$ cat config.mk
export PLATFORM = ihp-sg13g2
export DESIGN_NAME = regfile_multiport_flat
export DESIGN_NICKNAME = d
export VERILOG_FILES = /design/src/rtl/regfile_multiport_pkg.sv /design/src/rtl/regfile_multiport_if.sv /design/src/rtl/regfile_multiport_scoreboard.sv /design/src/rtl/regfile_multiport.sv /design/src/flat_wrapper.sv
export SDC_FILE = /design/constraint.sdc
export NUM_CORES = 1
export LEC_CHECK = 0
export BUFFER_PORTS_ARGS = -buffer_cell sg13g2_buf_2
export CAP_MARGIN = 5
export CORE_MARGIN = 20
export CORE_UTILIZATION = 40
export DETAILED_ROUTE_END_ITERATION = 6
export SETUP_SLACK_MARGIN = 0.05
export SLEW_MARGIN = 10
export SYNTH_ARGS = -nofsm -noshare
export SYNTH_HDL_FRONTEND = slang
export SYNTH_SLANG_ARGS = --single-unit
$ cat constraint.sdc
create_clock -name clk -period 1.52 [get_ports clk]
set_input_delay 0.076 -clock clk [delete_from_list [all_inputs] [get_ports clk]]
set_output_delay 0.076 -clock clk [all_outputs]
set_load 0.05 [all_outputs]
$ cat src/rtl/regfile_multiport_pkg.sv
// Shared types and width helpers for the multiport register file.
package regfile_multiport_pkg;

    typedef enum logic {
        RfStClear,
        RfStRun
    } rf_state_e;

    function automatic int sel_w_of(input int num_regs);
        return (num_regs > 1) ? $clog2(num_regs) : 1;
    endfunction

    function automatic int bus_w_of(input int ports, input int width);
        return ports * width;
    endfunction

endpackage

$ cat src/rtl/regfile_multiport_if.sv
// Read/write/reservation bus of the multiport register file.
interface regfile_multiport_if
    import regfile_multiport_pkg::*;
#(
    parameter int NUM_REGS   = 16,
    parameter int DATA_WIDTH = 32,
    parameter int NUM_RD     = 3
);
    localparam int SEL_W = sel_w_of(NUM_REGS);

    logic [NUM_RD-1:0]                       rd_en;
    logic [NUM_RD*SEL_W-1:0]                 rd_sel;
    logic [bus_w_of(NUM_RD, DATA_WIDTH)-1:0] rd_data;
    logic [NUM_RD-1:0]                       rd_pending;
    logic                                    wr_en;
    logic [SEL_W-1:0]                        wr_sel;
    logic [DATA_WIDTH-1:0]                   wr_data;
    logic                                    rsv_en;
    logic [SEL_W-1:0]                        rsv_sel;
    logic                                    ready;

    modport master (
        output rd_en, rd_sel, wr_en, wr_sel, wr_data, rsv_en, rsv_sel,
        input  rd_data, rd_pending, ready
    );

    modport slave (
        input  rd_en, rd_sel, wr_en, wr_sel, wr_data, rsv_en, rsv_sel,
        output rd_data, rd_pending, ready
    );

endinterface

$ cat src/rtl/regfile_multiport_scoreboard.sv
// Per-register pending-write bits: reservation sets, write clears, set wins on a tie.
module reg_scoreboard
    import regfile_multiport_pkg::*;
#(
    parameter int NUM_REGS = 16,
    parameter int ZERO_REG = 1
) (
    input  logic                          clk,
    input  logic                          rst,
    input  logic                          wr_en,
    input  logic [sel_w_of(NUM_REGS)-1:0] wr_sel,
    input  logic                          rsv_en,
    input  logic [sel_w_of(NUM_REGS)-1:0] rsv_sel,
    output logic [NUM_REGS-1:0]           pending_cur,
    output logic [NUM_REGS-1:0]           pending_next
);
    logic [NUM_REGS-1:0] pending_q;

    always_comb begin
        pending_next = pending_q;
        if (wr_en) pending_next[wr_sel] = 1'b0;
        if (rsv_en) pending_next[rsv_sel] = 1'b1;
        if (ZERO_REG != 0) pending_next[0] = 1'b0;
    end

    always_ff @(posedge clk) begin
        if (rst) pending_q <= '0;
        else     pending_q <= pending_next;
    end

    assign pending_cur = pending_q;

endmodule

$ cat src/rtl/regfile_multiport.sv
// Register file with N registered read ports, one write port, post-reset clear
// engine and pending-write scoreboard.
module regfile_multiport
    import regfile_multiport_pkg::*;
#(
    parameter int NUM_REGS   = 16,
    parameter int DATA_WIDTH = 32,
    parameter int NUM_RD     = 3,
    parameter int BYPASS     = 1,
    parameter int ZERO_REG   = 1
) (
    input logic                clk,
    input logic                rst,
    regfile_multiport_if.slave bus
);
    localparam int SEL_W = sel_w_of(NUM_REGS);

    typedef struct packed {
        logic                  wr_en;
        logic [SEL_W-1:0]      wr_sel;
        logic [DATA_WIDTH-1:0] wr_data;
        logic                  rsv_en;
        logic [SEL_W-1:0]      rsv_sel;
    } wr_port_t;

    wr_port_t              wp;
    rf_state_e             state_q, state_d;
    logic [SEL_W-1:0]      idx_q, idx_d;
    logic                  run;
    logic                  mem_we;
    logic [SEL_W-1:0]      mem_addr;
    logic [DATA_WIDTH-1:0] mem_wdata;
    logic [DATA_WIDTH-1:0] mem [NUM_REGS];
    logic [NUM_REGS-1:0]   pending_cur, pending_next;
    logic [SEL_W-1:0]      rd_sel_c [NUM_RD];
    logic [DATA_WIDTH-1:0] rd_word_c [NUM_RD];
    logic [NUM_RD-1:0]     rd_pend_c;
    logic [NUM_RD*DATA_WIDTH-1:0] rd_data_p1;
    logic [NUM_RD-1:0]            rd_pending_p1;

    assign wp  = '{wr_en: bus.wr_en, wr_sel: bus.wr_sel, wr_data: bus.wr_data,
                   rsv_en: bus.rsv_en, rsv_sel: bus.rsv_sel};
    assign run = (state_q == RfStRun);

    always_ff @(posedge clk) begin
        if (rst) begin
            state_q <= RfStClear;
            idx_q   <= '0;
        end else begin
            state_q <= state_d;
            idx_q   <= idx_d;
        end
    end

    always_comb begin
        state_d   = state_q;
        idx_d     = idx_q;
        mem_we    = 1'b0;
        mem_addr  = wp.wr_sel;
        mem_wdata = wp.wr_data;
        case (state_q)
            RfStClear: begin
                mem_we    = 1'b1;
                mem_addr  = idx_q;
                mem_wdata = '0;
                idx_d     = idx_q + 1'b1;
                if (idx_q == SEL_W'(NUM_REGS - 1)) begin
                    state_d = RfStRun;
                    idx_d   = '0;
                end
            end
            RfStRun: mem_we = wp.wr_en && !((ZERO_REG != 0) && (wp.wr_sel == '0));
            default: state_d = RfStClear;
        endcase
        // A write or clear step coinciding with rst is dropped.
        if (rst) mem_we = 1'b0;
    end

    always_ff @(posedge clk) begin
        if (mem_we) mem[mem_addr] <= mem_wdata;
    end

    reg_scoreboard #(
        .NUM_REGS (NUM_REGS),
        .ZERO_REG (ZERO_REG)
    ) u_scoreboard (
        .clk          (clk),
        .rst          (rst),
        .wr_en        (wp.wr_en && run),
        .wr_sel       (wp.wr_sel),
        .rsv_en       (wp.rsv_en && run),
        .rsv_sel      (wp.rsv_sel),
        .pending_cur  (pending_cur),
        .pending_next (pending_next)
    );

    for (genvar p = 0; p < NUM_RD; p++) begin : g_sel
        assign rd_sel_c[p] = bus.rd_sel[p*SEL_W +: SEL_W];
    end

    always_comb begin
        for (int p = 0; p < NUM_RD; p++) begin
            rd_word_c[p] = '0;
            rd_pend_c[p] = 1'b0;
            if (run && !((ZERO_REG != 0) && (rd_sel_c[p] == '0))) begin
                if ((BYPASS != 0) && wp.wr_en && (wp.wr_sel == rd_sel_c[p]))
                    rd_word_c[p] = wp.wr_data;
                else
                    rd_word_c[p] = mem[rd_sel_c[p]];
                rd_pend_c[p] = (BYPASS != 0) ? pending_next[rd_sel_c[p]]
                                             : pending_cur[rd_sel_c[p]];
            end
        end
    end

    // Stage p1: registered read ports; disabled ports hold.
    always_ff @(posedge clk) begin
        if (rst) begin
            rd_data_p1    <= '0;
            rd_pending_p1 <= '0;
        end else begin
            for (int p = 0; p < NUM_RD; p++) begin
                if (bus.rd_en[p]) begin
                    rd_data_p1[p*DATA_WIDTH +: DATA_WIDTH] <= rd_word_c[p];
                    rd_pending_p1[p]                       <= rd_pend_c[p];
                end
            end
        end
    end

    assign bus.rd_data    = rd_data_p1;
    assign bus.rd_pending = rd_pending_p1;
    assign bus.ready      = run;

endmodule

$ cat src/flat_wrapper.sv
// flat-port wrapper written by rule: the top's interface ports become plain ports
module regfile_multiport_flat import regfile_multiport_pkg::*;
#(
    parameter int NUM_REGS   = 16,
    parameter int DATA_WIDTH = 32,
    parameter int NUM_RD     = 3,
    parameter int BYPASS     = 1,
    parameter int ZERO_REG   = 1
)
  (clk, rst, bus_rd_en, bus_rd_sel, bus_wr_en, bus_wr_sel, bus_wr_data, bus_rsv_en, bus_rsv_sel, bus_rd_data, bus_rd_pending, bus_ready);
  regfile_multiport_if #(.NUM_REGS(NUM_REGS), .DATA_WIDTH(DATA_WIDTH), .NUM_RD(NUM_RD)) bus_i ();
  input logic clk;
  input logic rst;
  input wire logic [$bits(bus_i.rd_en)-1:0] bus_rd_en;
  input wire logic [$bits(bus_i.rd_sel)-1:0] bus_rd_sel;
  input wire logic [$bits(bus_i.wr_en)-1:0] bus_wr_en;
  input wire logic [$bits(bus_i.wr_sel)-1:0] bus_wr_sel;
  input wire logic [$bits(bus_i.wr_data)-1:0] bus_wr_data;
  input wire logic [$bits(bus_i.rsv_en)-1:0] bus_rsv_en;
  input wire logic [$bits(bus_i.rsv_sel)-1:0] bus_rsv_sel;
  output wire logic [$bits(bus_i.rd_data)-1:0] bus_rd_data;
  output wire logic [$bits(bus_i.rd_pending)-1:0] bus_rd_pending;
  output wire logic [$bits(bus_i.ready)-1:0] bus_ready;
  assign bus_i.rd_en = bus_rd_en;
  assign bus_i.rd_sel = bus_rd_sel;
  assign bus_i.wr_en = bus_wr_en;
  assign bus_i.wr_sel = bus_wr_sel;
  assign bus_i.wr_data = bus_wr_data;
  assign bus_i.rsv_en = bus_rsv_en;
  assign bus_i.rsv_sel = bus_rsv_sel;
  assign bus_rd_data = bus_i.rd_data;
  assign bus_rd_pending = bus_i.rd_pending;
  assign bus_ready = bus_i.ready;
  regfile_multiport #(.NUM_REGS(NUM_REGS), .DATA_WIDTH(DATA_WIDTH), .NUM_RD(NUM_RD), .BYPASS(BYPASS), .ZERO_REG(ZERO_REG)) u_core (.clk(clk), .rst(rst), .bus(bus_i));
endmodule
Word-level counts from Yosys, hierarchy flattened
Memory sizes are Yosys's and may differ from the RTL's.
Index checks and enable logic that the tools add are counted.
{"block": "totals", "ff_bits": 120, "mem_bits_rw": 512, "inputBits": 59, "output_inout_bits": 100, "elab_cells": 76, "n_memories": 1}
{"name": "u_core.mem", "words": 16, "word_bits": 32, "read_ports": 3, "rd_ports_with_merged_regs": 0, "wr": 1, "line_no": "regfile_multiport.sv:33", "source": "logic [DATA_WIDTH-1:0] mem [NUM_REGS];"}
{"block": "op_classes", "add_sub_neg": 1, "order_cmp": 7, "eq_ne": 4, "n_mux": 30, "n_bitwise": 4, "reduce_logical": 19}
{"op": "32-bit two-way mux", "n": 7}
{"op": "16-bit two-way mux", "n": 2}
{"op": "4-bit by 5-bit < comparator with 1-bit output, second input constant", "n": 5}
{"op": "16-bit bitwise AND", "n": 1}
{"op": "4-bit logical NOT", "n": 4}
{"op": "16-bit NOT", "n": 1}
{"op": "16-bit bitwise OR", "n": 1}
{"op": "1-bit two-way mux", "n": 13}
{"op": "1-bit binary-select mux with 4-bit select", "n": 3}
{"op": "4-bit equality test", "n": 3}
{"op": "1-bit logical AND", "n": 11}
{"op": "1-bit demux with 4-bit select", "n": 2}
{"op": "4-bit by 1-bit >= comparator with 1-bit output, second input constant", "n": 2}
{"op": "4-bit two-way mux", "n": 2}
{"op": "4-bit by 1-bit adder with 4-bit output, second input constant", "n": 1}
{"op": "4-bit equality test, second input constant", "n": 1}
{"op": "1-bit logical NOT", "n": 4}
{"op": "1-bit one-hot mux with 2 select lines", "n": 1}
{"op": "1-bit NOT", "n": 1}

Depth between registers and ports, before layout
Gate-level depths: netlist of run 1.
{"block": "depth", "ltp_word": 12, "ltp_mapped": 12, "depth_no_buf": 7}

Cells and area by module
From an unflattened synthesis of run 1, not the netlist that was laid out.
{"block": "hier_totals", "cells_unflattened": 3829, "area_unflattened_um2": 72373.7}
{"mod": "regfile_multiport", "n_inst": 1, "cells_per_inst": 3721, "area_per_inst_um2": 70827.9, "seq_area_each_um2": 30177.1}
{"mod": "reg_scoreboard", "n_inst": 1, "cells_per_inst": 108, "area_per_inst_um2": 1545.9, "seq_area_each_um2": 734.8}

Worst setup path after synthesis of run 1
No wires, ideal clock.
{"block": "synth_timing", "path_kind": "register -> register", "from": "reg u_core.state_q, in the netlist u_core.bus.ready", "to": "reg u_core.rd_pending_p1[1], in the netlist u_core.bus.rd_pending[1]", "setup_ns": 0.124, "arrival_time_ns": 1.422, "required_ns": 1.396, "path_slack_ns": -0.025, "path_stages_with_launch": 12, "n_path_buf": 4, "period_less_slack_ns": 1.545, "cell_sequence": "dfrbpq_1 buf_8 buf_16 and4_1 buf_2 a21oi_1 a21o_1 buf_4 mux2_1 a221oi_1 nor4_1 or4_1"}
{"block": "synth_between", "elab_chain_len": 7, "word_cells_on_any_way": 9, "classes_between": "5 x mux; 1 x bitwise; 3 x reduce/logical"}
{"item": "start, declared", "line_no": "regfile_multiport.sv:27", "source": "rf_state_e state_q, state_d;"}
{"item": "start signal, assigned", "line_no": "regfile_multiport.sv:47", "source": "state_q <= RfStClear;"}
{"item": "start signal, assigned", "line_no": "regfile_multiport.sv:50", "source": "state_q <= state_d;"}
{"item": "1-bit logical AND", "line_no": "regfile_multiport.sv:89", "source": ".wr_en (wp.wr_en && run),"}
{"item": "16-bit two-way mux", "line_no": "regfile_multiport_scoreboard.sv:21", "source": "if (wr_en) pending_next[wr_sel] = 1'b0;"}
{"item": "16-bit bitwise OR (no source line)"}
{"item": "16-bit two-way mux", "line_no": "regfile_multiport_scoreboard.sv:22", "source": "if (rsv_en) pending_next[rsv_sel] = 1'b1;"}
{"item": "1-bit binary-select mux with 4-bit select", "line_no": "regfile_multiport.sv:110", "source": "rd_pend_c[p] = (BYPASS != 0) ? pending_next[rd_sel_c[p]]"}
{"item": "1-bit two-way mux (implied by the code)", "line_no": "regfile_multiport.sv:110"}
{"item": "1-bit two-way mux (*)", "line_no": "regfile_multiport.sv:105", "source": "if (run && !((ZERO_REG != 0) && (rd_sel_c[p] == '0))) begin"}
{"item": "end signal, assigned by index", "line_no": "regfile_multiport.sv:125", "source": "rd_pending_p1[p] <= rd_pend_c[p];"}
{"item": "end, declared", "line_no": "regfile_multiport.sv:39", "source": "logic [NUM_RD-1:0] rd_pending_p1;"}
Every way passes the cells marked *; elsewhere a longest branch is shown, timed or not. The select of a mux whose other input is x is not followed.
A chain may end at the register's enable or synchronous reset.

Final worst setup path of run 1
{"block": "layout_timing", "from": "reg u_core.state_q, in the netlist u_core.bus.ready", "to": "mem u_core.mem[6][4]"}
{"block": "layout_between", "elab_chain_len": 5, "word_cells_on_any_way": 7, "classes_between": "6 x mux; 1 x bitwise"}
{"item": "1-bit NOT"}
{"item": "1-bit one-hot mux with 2 select lines", "line_no": "regfile_multiport.sv:61", "source": "case (state_q)"}
{"item": "1-bit two-way mux", "line_no": "regfile_multiport.sv:76", "source": "if (rst) mem_we = 1'b0;"}
{"item": "1-bit two-way mux", "line_no": "regfile_multiport.sv:80", "source": "if (mem_we) mem[mem_addr] <= mem_wdata;"}
{"item": "1-bit two-way mux (implied by the code)", "line_no": "regfile_multiport.sv:80"}
{"item": "end, declared", "line_no": "regfile_multiport.sv:33"}
Several ways; a longest one is shown, not always the timed one.

==> results.ini, run 1 <==
[power]
ir_drop_uv=22300
leakagePower_nw=6139
power_density_nw_per_um2=482.4

[cells_and_area]
utilization_pct=48.94
diodes=0
stdcell_count=3624
syn2layout_area_growth_pct=21.01
nNetsFinal=3683
layout-drive-gt1-share_pct=17.94

[routing]
drt-vias-per-instance=6.696
drc=0
wl_per_cell_um=43.94
ant_nets=0
drt_first_pass_iters=5
drt_iter0_drc=1232
vias=24270
wirelength_um=159200

[synth]
ys_types=36
syn_avg_cell_area_sq_um=27.59
synth_top_area_share_pct=44.63
synth-seq-cells=631
synth_commonest_cells=dfrbpq_1 (631), mux2_1 (585), mux4_1 (483)
synth-main-ff-cell=dfrbpq_1
yosysMostFrequentCell=dfrbpq_1
synth_area_leaders=dfrbpq_1 (45%), mux4_1 (27%), mux2_1 (15%), buf_16 (2.8%), a22oi_1 (1.8%)
syn_inst=2511
netlist_area_sq_um=69270
ys.warnings.count=1
synth.largest_area_cell=dfrbpq_1
ys_seq_area_share_pct=44.63

[clock_tree]
insertion_delay_ns=0.38
cts_buffer_depth=3
clock_sinks=631
h-tree-depth=4
cts_buffers=96
cts_root_buffer=buf_16
clk_pin_slew_worst_paths_ns=0.03
cts_tree=done

[floorplanning]
dieArea_sq_um=208100
die_h_um=456.2
die_w_um=456.2
initial_core_util_pct=40.45
placementRows=109
num_tap_cells=0
num_io_pins=159
coreArea_sq_um=171300

[critical_path]
critPathKind=reg -> reg
rr_endpoint=u_core.mem[6][4]$_DFFE_PP_
cp_max_fo=8
regToRegSetupSlack_ns=0.005
r2r_cells=11
reg2reg_from=u_core.bus.ready$_SDFF_PP0_
cp-end-kind=flop
worstPathRequired_ns=1.77
critPathLaunchType=flop
worst_ep_arrival_time_ns=1.77

[global_routing]
overflow=0
grt_pass1_wl_um=225100
antenna_found_initial=0
grt_max_degree=17
grt_use_total_pct=9.637
grt_pass1_vias=25940

[placement]
dp_hpwl_um=121200
gp_congestion=0.4799
numPortBuffers=158
dp.cells=3433
pre_cts_ws_ns=-0.1816

[run_status]
violations=max-fanout violations
outcome=finished, violations left

[hold_path]
min_from=bus_rsv_sel[1]
hp-class=in -> reg
worstHoldPathCells=4
min_to=u_core.u_scoreboard.pending_cur[1]$_SDFF_PP0_

[timing]
rsz0062_at_grt=yes
relSlewSlack_pct=80.02
post-route-period-util_pct=99.66
tightest_slew_ns=0.5009
drv_fanout=1
timing_hold_violations_final=0
fmax_ghz=0.6601
fin_ws_ns=0.005095
final.setup.tns_ns=0
finalSetupViolCount=0
maxSlewViolCount=0
skew_ns=0.03922
period_needed_ns=1.515

[flow_run]
cap_viol_max_count=0

stage by stage:
| stage | power [mW] | hold WS, ns | instance area [sq um] |
|---|---|---|---|
| floorplan | 25.26 | 0.2668 | 73850 |
| global placement | 26.01 | 0.2844 | 77420 |
| detailed placement | 26.02 | 0.2840 | 77420 |
| CTS | 40.43 | 0.002468 | 82480 |
| global route | 41.27 | 0.03428 | 83830 |
| finish | 40.43 | 0.1099 | 83830 |
repair_timing:
item | 4_1_cts | 5_1_grt
hold buffers | 30 | 6
endpoints found under the setup margin | 312 | 266
resized for setup | 19 | 71
setup buffers | 5 | 52
hold endpoints to repair | 84 | 13
pin swaps | 2 | 21
worst max-delay path by stage:
stage	from	end	slack, ns	cells past startpoint
floorplan	u_core.bus.ready$_SDFF_PP0_	u_core.bus.rd_pending[1]$_SDFFE_PP0P_	0.07	11
global placement	bus_wr_sel[1]	u_core.bus.rd_data[16]$_SDFFE_PP0P_	-0.18	12
detailed placement	bus_wr_sel[1]	u_core.bus.rd_data[12]$_SDFFE_PP0P_	-0.18	12
CTS	u_core.bus.ready$_SDFF_PP0_	u_core.mem[14][20]$_DFFE_PP_	-0.004	9
global route	u_core.bus.ready$_SDFF_PP0_	u_core.bus.rd_pending[2]$_SDFFE_PP0P_	-0.04	10
finish	u_core.bus.ready$_SDFF_PP0_	u_core.mem[6][4]$_DFFE_PP_	0.005	11
layout by cell type, fill, tap and decap left out, types with 36 or more instances in the layout:
cell type | netlist | final
buf_4 | 43 | 53
dlygate4sd3_1 | 0 | 36
buf_8 | 30 | 161
a22oi_1 | 115 | 115
inv_1 | 109 | 109
dfrbpq_1 | 631 | 630
buf_16 | 42 | 136
mux4_1 | 483 | 483
tiehi | 1 | 631
mux2_1 | 585 | 585
buf_1 | 102 | 176
and2_1 | 70 | 66
buf_2 | 124 | 261
kinds of logic after synthesis:
family / after synthesis / share of synthesized area, %
AOI/OAI and AO/OA: 138 / 2.157
xor gates and xnor gates: 15 / 0.3143
and+or+nand+nor: 207 / 2.750
other: 1 / 0.01048
DFF: 631 / 44.63
buffers and inverters: 450 / 8.222
muxes: 1069 / 41.92
layout make-up:
| type | count | area (sq um) |
|---|---|---|
| Sequential cell | 631 | 30910 |
| Inverter | 109 | 598.8 |
| Fill cell | 9040 | 87440 |
| Multi-Input combinational cell | 1429 | 32760 |
| Clock inverter | 1 | 5.443 |
| Clock buffer | 97 | 4400 |
| Timing Repair Buffer | 726 | 10570 |
| Tie cell | 631 | 4580 |
metal layers:
metal / vias to the layer above / track usage, % / routed length, um
Metal3: 373 / 16.59 / 74640
Metal5: - / 0 / 0
Metal2: 11600 / 22.30 / 81540
Metal4: 0 / 0.1612 / 3058
Metal1: 12300 / - / -
flip-flops by register name, summed over array words and instances, names as in the netlist:
signal                           count
u_core.idx_q                         4
u_core.u_scoreboard.pending_cur     15
u_core.bus.rd_data                  96
u_core.bus.rd_pending                3
u_core.mem                         512
u_core.bus.ready                     1
power breakdown:
part           switching [mW]  internal [mW]  total [mW]
combinational            1.26           1.98        3.24
sequential             0.0754           22.6        22.7
clock                    5.19           9.27        14.5
total                    6.52           33.9        40.4
worst max-delay path: stages, from the launching register on:
cell,delay (ns)
dfrbpq_2,0.22
buf_8,0.10
inv_4,0.03
a21oi_1,0.03
or2_2,0.19
or2_2,0.18
buf_1,0.09
nor2_2,0.12
buf_8,0.11
buf_4,0.10
buf_16,0.09
mux2_1,0.16
Power figures use the tool's default switching activity.
==> inputs of run 2 (changes only) <==
==> constraint.sdc (replaced) <==
create_clock -name clk -period 1.52 [get_ports clk]
set_input_delay 0.456 -clock clk [delete_from_list [all_inputs] [get_ports clk]]
set_output_delay 0.456 -clock clk [all_outputs]
set_load 0.05 [all_outputs]
==> results.ini, run 2 (synthesized netlist as in run 1, its figures left out) <==
[timing]
fmax_ghz=0.6789
rsz0062_at_grt=yes
final.setup.tns_ns=0
timing.hold.ws_ns=0.2951
maxSlewViolCount=0
fin_ws_ns=0.04700
drv_fanout=1
tightest_slew_ns=0.2742
period_needed_ns=1.473
finalSetupViolCount=0
skew_ns=0.01214
post-route-period-util_pct=96.91
relSlewSlack_pct=89.07
timing_hold_violations_final=0

[power]
combPwrFrac_pct=8.5
switchingPower_mw=6.477
p_clk_share_pct=35.4
power_mw=40.55
leakagePower_nw=6081
power_frac_seq_pct=56.0
p_int_mw=34.07
ir_drop_uv=12940
switching_share_pct=15.97
power_density_nw_per_um2=477.5

[cells_and_area]
syn2layout_area_growth_pct=22.59
final_cell_mix=tiehi (631), dfrbpq_1 (630), mux2_1 (585)
largest-register=u_core.mem
nNetsFinal=3707
largest_reg_flops=512
diodes=0
final_common_cell=tiehi
layout-drive-gt1-share_pct=19.00

[critical_path]
worst_ep_arrival_time_ns=1.70
path_depth=8
reg2reg_from=u_core.bus.ready$_SDFF_PP0_
critPathLaunchType=primary input
rr_endpoint=u_core.bus.rd_pending[1]$_SDFFE_PP0P_
endpoint=u_core.bus.rd_data[85]$_SDFFE_PP0P_
crit_family=multiplexers
path_cells=buf_2 -> buf_4 -> buf_2 -> mux4_1 -> mux4_1 -> mux2_1 -> a22oi_1 -> inv_1
slowest_stage=mux4_1
cp.buffers_inverters=4
r2r_cells=8
cp_max_fo=7
startpoint=bus_rd_sel[8]
regToRegSetupSlack_ns=0.09
cp-end-kind=flop
worstPathRequired_ns=1.75
critPathKind=in -> reg
cpPeakStageDelay_ns=0.26

[global_routing]
antenna_found_initial=0
overflow=0
grt_pass1_vias=25910
grt_pass1_wl_um=228300
grt_use_total_pct=9.801
grt_max_degree=17

[clock_tree]
clock_sinks=631
h-tree-depth=4
clk_pin_slew_worst_paths_ns=0.02
cts_buffers=96
insertion_delay_ns=0.36
cts_root_buffer=buf_16
ctsHoldBuffers=0
cts_tree=done
cts_buffer_depth=3

[placement]
dp_hpwl_um=122800
gp_congestion=0.4817
numPortBuffers=158
pre_cts_ws_ns=-0.4295

[routing]
ant_nets=0
wl_metal3_um=71590
wl_metal4_um=3498
drt-vias-per-instance=6.709
wirelength_um=161100
wl_per_cell_um=44.16
drt_iter0_drc=1418
drt_first_pass_iters=4
vias=24480
metal2_length_um=85920
drc=0

[run_status]
outcome=finished, violations left
violations=max-fanout violations

[floorplanning]
num_io_pins=159
coreArea_sq_um=171300
die_w_um=456.2
die_h_um=456.2
dieArea_sq_um=208100
num_tap_cells=0
placementRows=109
initial_core_util_pct=40.45

[flow_run]
cap_viol_max_count=0

[hold_path]
min_from=u_core.bus.rd_pending[0]$_SDFFE_PP0P_
hp-class=reg -> reg

## run 2: power by group through the flow
stage               Clock [mW]  Combinational (mW)  Sequential, mW
finish                    14.4                3.45            22.7
global placement             0                3.42            22.9
floorplan                    0                2.51            22.9
global route              15.0                3.60            22.7
detailed placement           0                3.41            22.9
CTS                       14.5                3.42            22.7
## run 2: what timing repair did
item | in CTS | in global routing
endpoints found under the setup margin | 198 | 290
gates resized for setup | 11 | 42
pin swaps | 1 | 19
setup buffers | 3 | 16
## run 2: worst min path at each step
stage	slack, ns	to	cells past startpoint
finish	0.30	u_core.bus.rd_pending[0]$_SDFFE_PP0P_	2
global route	0.31	u_core.bus.rd_pending[0]$_SDFFE_PP0P_	2
CTS	0.30	u_core.mem[0][16]$_DFFE_PP_	1
detailed placement	0.29	u_core.mem[0][16]$_DFFE_PP_	1
global placement	0.29	u_core.mem[0][16]$_DFFE_PP_	1
floorplan	0.27	u_core.mem[0][0]$_DFFE_PP_	1
## run 2: final cells by class
type,instances,area (sq um)
Fill cell,9042,86350
Multi-Input combinational cell,1429,32800
Sequential cell,631,30910
Timing Repair Buffer,750,11620
Tie cell,631,4580
Clock buffer,97,4400
Inverter,109,595.1
Clock inverter,1,5.443
## run 2: layer usage
| metal | share of wire, % | vias up | track usage [%] |
|---|---|---|---|
| Metal1 | - | 12360 | - |
| Metal2 | 53 | 11680 | 23.81 |
| Metal3 | 44 | 429 | 15.92 |
| Metal4 | 2.2 | 10 | 0.2189 |
| Metal5 | 0.048 | - | 0 |
## run 2: tightest hold or removal path: stages (launching register included)
cell	delay, ns
dfrbpq_1	0.17
nand2_1	0.04
o21ai_1	0.04
## run 2: metrics by stage
| step | cells | util [%] | instance area (sq um) |
|---|---|---|---|
| 2_1_floorplan | 3141 | - | 75060 |
| 3_3_place_gp | 3530 | 46.68 | 79950 |
| 3_5_place_dp | 3531 | 46.69 | 79960 |
| 4_1_cts | 3632 | 49.31 | 84450 |
| 5_1_grt | 3648 | 49.58 | 84920 |
| 6_report | 3648 | 49.58 | 84920 |
==> inputs of run 3 (changes only) <==
--- a/config.mk
+++ b/config.mk
@@ -7,9 +7,10 @@
 export LEC_CHECK = 0
 export BUFFER_PORTS_ARGS = -buffer_cell sg13g2_buf_2
 export CAP_MARGIN = 5
-export CORE_MARGIN = 20
 export CORE_UTILIZATION = 40
 export DETAILED_ROUTE_END_ITERATION = 6
+export HOLD_SLACK_MARGIN = 0.03
+export PLACE_DENSITY_LB_ADDON = 0.12
 export SETUP_SLACK_MARGIN = 0.05
 export SLEW_MARGIN = 10
 export SYNTH_ARGS = -nofsm -noshare
==> results.ini, run 3 (synthesized netlist as in run 1, its figures left out) <==
[run_status]
outcome=finished, violations left
violations=max-fanout violations

[clock_tree]
h-tree-depth=4
ctsHoldBuffers=0
cts_buffer_depth=3
cts_root_buffer=buf_16
insertion_delay_ns=0.35
clk_pin_slew_worst_paths_ns=0.03
cts_tree=done
cts_buffers=96
clock_sinks=631

[global_routing]
grt_max_degree=17
grtUsagemetal2_pct=24.74
grt_pass1_vias=26640
overflow=0
metal4_usage_pct=0.1569
busiest_layer=Metal2
grt_pass1_wl_um=241800
grt_use_metal3_pct=18.54
grt_use_total_pct=10.74
antenna_found_initial=1

[timing]
maxSlewViolCount=0
skew_ns=0.01154
relSlewSlack_pct=89.92
finalSetupViolCount=0
rsz0062_at_grt=yes
timing_hold_violations_final=0
tightest_slew_ns=0.2528
fmax_ghz=0.6845
period_needed_ns=1.461
drv_fanout=1
timing.hold.ws_ns=0.2950
post-route-period-util_pct=96.11

[critical_path]
regToRegSetupSlack_ns=0.07
worstPathRequired_ns=1.75
slowest_stage=buf_4
r2r_cells=10
cp_max_fo=7
critPathLaunchType=primary input
cpPeakStageDelay_ns=0.24
reg2reg_from=u_core.bus.ready$_SDFF_PP0_
worst_ep_arrival_time_ns=1.69
path_cells=buf_2 -> buf_4 -> buf_8 -> buf_8 -> mux4_1 -> mux4_1 -> mux2_1 -> a22oi_1 -> inv_1
rr_endpoint=u_core.bus.rd_pending[0]$_SDFFE_PP0P_
critPathKind=in -> reg
cp-end-kind=flop

[routing]
drt_first_pass_iters=5
drc=0
vias=24690
drt-vias-per-instance=6.733
drt_iter0_drc=1234
wl_per_cell_um=46.69
wirelength_um=171200
ant_nets=0

[flow_run]
cap_viol_max_count=0

[hold_path]
min_to=u_core.bus.rd_pending[0]$_SDFFE_PP0P_
worstHoldPathCells=2
min_from=u_core.bus.rd_pending[0]$_SDFFE_PP0P_
hp-class=reg -> reg

[power]
switchingPower_mw=6.632
leakagePower_nw=6057
power_density_nw_per_um2=476.1
combPwrFrac_pct=8.7
power_mw=40.75
power_frac_seq_pct=55.8
p_int_mw=34.11
ir_drop_uv=8442
switching_share_pct=16.27
p_clk_share_pct=35.6

[cells_and_area]
layout-drive-gt1-share_pct=19.39
diodes=0
largest-register=u_core.mem
final_common_cell=tiehi
nNetsFinal=3726
largest_reg_flops=512
syn2layout_area_growth_pct=23.54
final_cell_mix=tiehi (631), dfrbpq_1 (630), mux2_1 (585)

[placement]
numPortBuffers=158
dp_hpwl_um=131600
gp_congestion=0.4710

[floorplanning]
die_w_um=451.2
dieArea_sq_um=203500
num_tap_cells=0
die_h_um=451.2
num_io_pins=159
coreArea_sq_um=171300
initial_core_util_pct=40.45
placementRows=109

[run 3: area by class of cell]
cell class              instances  area, sq um
inverters                     109        595.1
clock inverters                 1        5.443
fillers                      9026        85690
repair buffers                769        12310
flip-flops and latches        631        30910
multi-input cells            1429        32780
clock buffers                  97         4400
tie cells                     631         4580
[run 3: metrics by stage]
| step | setup TNS [ns] | util, % | instances | cell area, sq um | setup slack (ns) |
|---|---|---|---|---|---|
| final | 0 | 49.97 | 3667 | 85580 | 0.05912 |
| after global routing | -0.1508 | 49.97 | 3667 | 85580 | -0.02883 |
| after CTS | 0 | 49.53 | 3635 | 84830 | 0.05206 |
| after detailed placement | -146.11 | 46.94 | 3536 | 80390 | -0.5981 |
| after global placement | -143.70 | 46.93 | 3535 | 80380 | -0.3834 |
| after floorplan | -11.46 | - | 3141 | 75060 | -0.03263 |
[run 3: worst max-delay path: cells and delay by family]
| kind | cells | cell delay, ns |
|---|---|---|
| mux | 3 | 0.48 |
| compound gates | 1 | 0.08 |
| buf+inv | 5 | 0.67 |
[run 3: what timing repair did]
item | CTS | global route
setup buffers | 1 | 32
gates resized for setup | 6 | 55
endpoints found under the setup margin | 95 | 342
pin swaps | 0 | 21
[run 3: power by group through the flow]
stage	Clock (mW)	Combinational, mW	Sequential [mW]
finish	14.5	3.53	22.7
global route	15.3	3.69	22.7
CTS	14.6	3.49	22.7
detailed placement	0	3.48	22.9
global placement	0	3.48	22.9
floorplan	0	2.51	22.9
[run 3: metal layers]
layer	wire length, um	part of all wire (%)
Metal2	87630	51
Metal4	2631	1.5
Metal5	44	0.026
Metal3	80920	47
[run 3: how the worst max path moves through the flow]
stage | depth (start not counted) | slack [ns] | endpoint | from
detailed placement | 9 | -0.60 | u_core.bus.rd_data[70]$_SDFFE_PP0P_ | bus_rd_sel[9]
finish | 9 | 0.06 | u_core.bus.rd_data[55]$_SDFFE_PP0P_ | bus_rd_sel[5]
CTS | 9 | 0.05 | u_core.bus.rd_data[10]$_SDFFE_PP0P_ | bus_rd_sel[0]
global placement | 10 | -0.38 | u_core.bus.rd_data[95]$_SDFFE_PP0P_ | bus_rd_sel[8]
floorplan | 10 | -0.03 | u_core.bus.rd_pending[1]$_SDFFE_PP0P_ | bus_wr_sel[0]
global route | 10 | -0.03 | u_core.bus.rd_pending[0]$_SDFFE_PP0P_ | u_core.bus.ready$_SDFF_PP0_
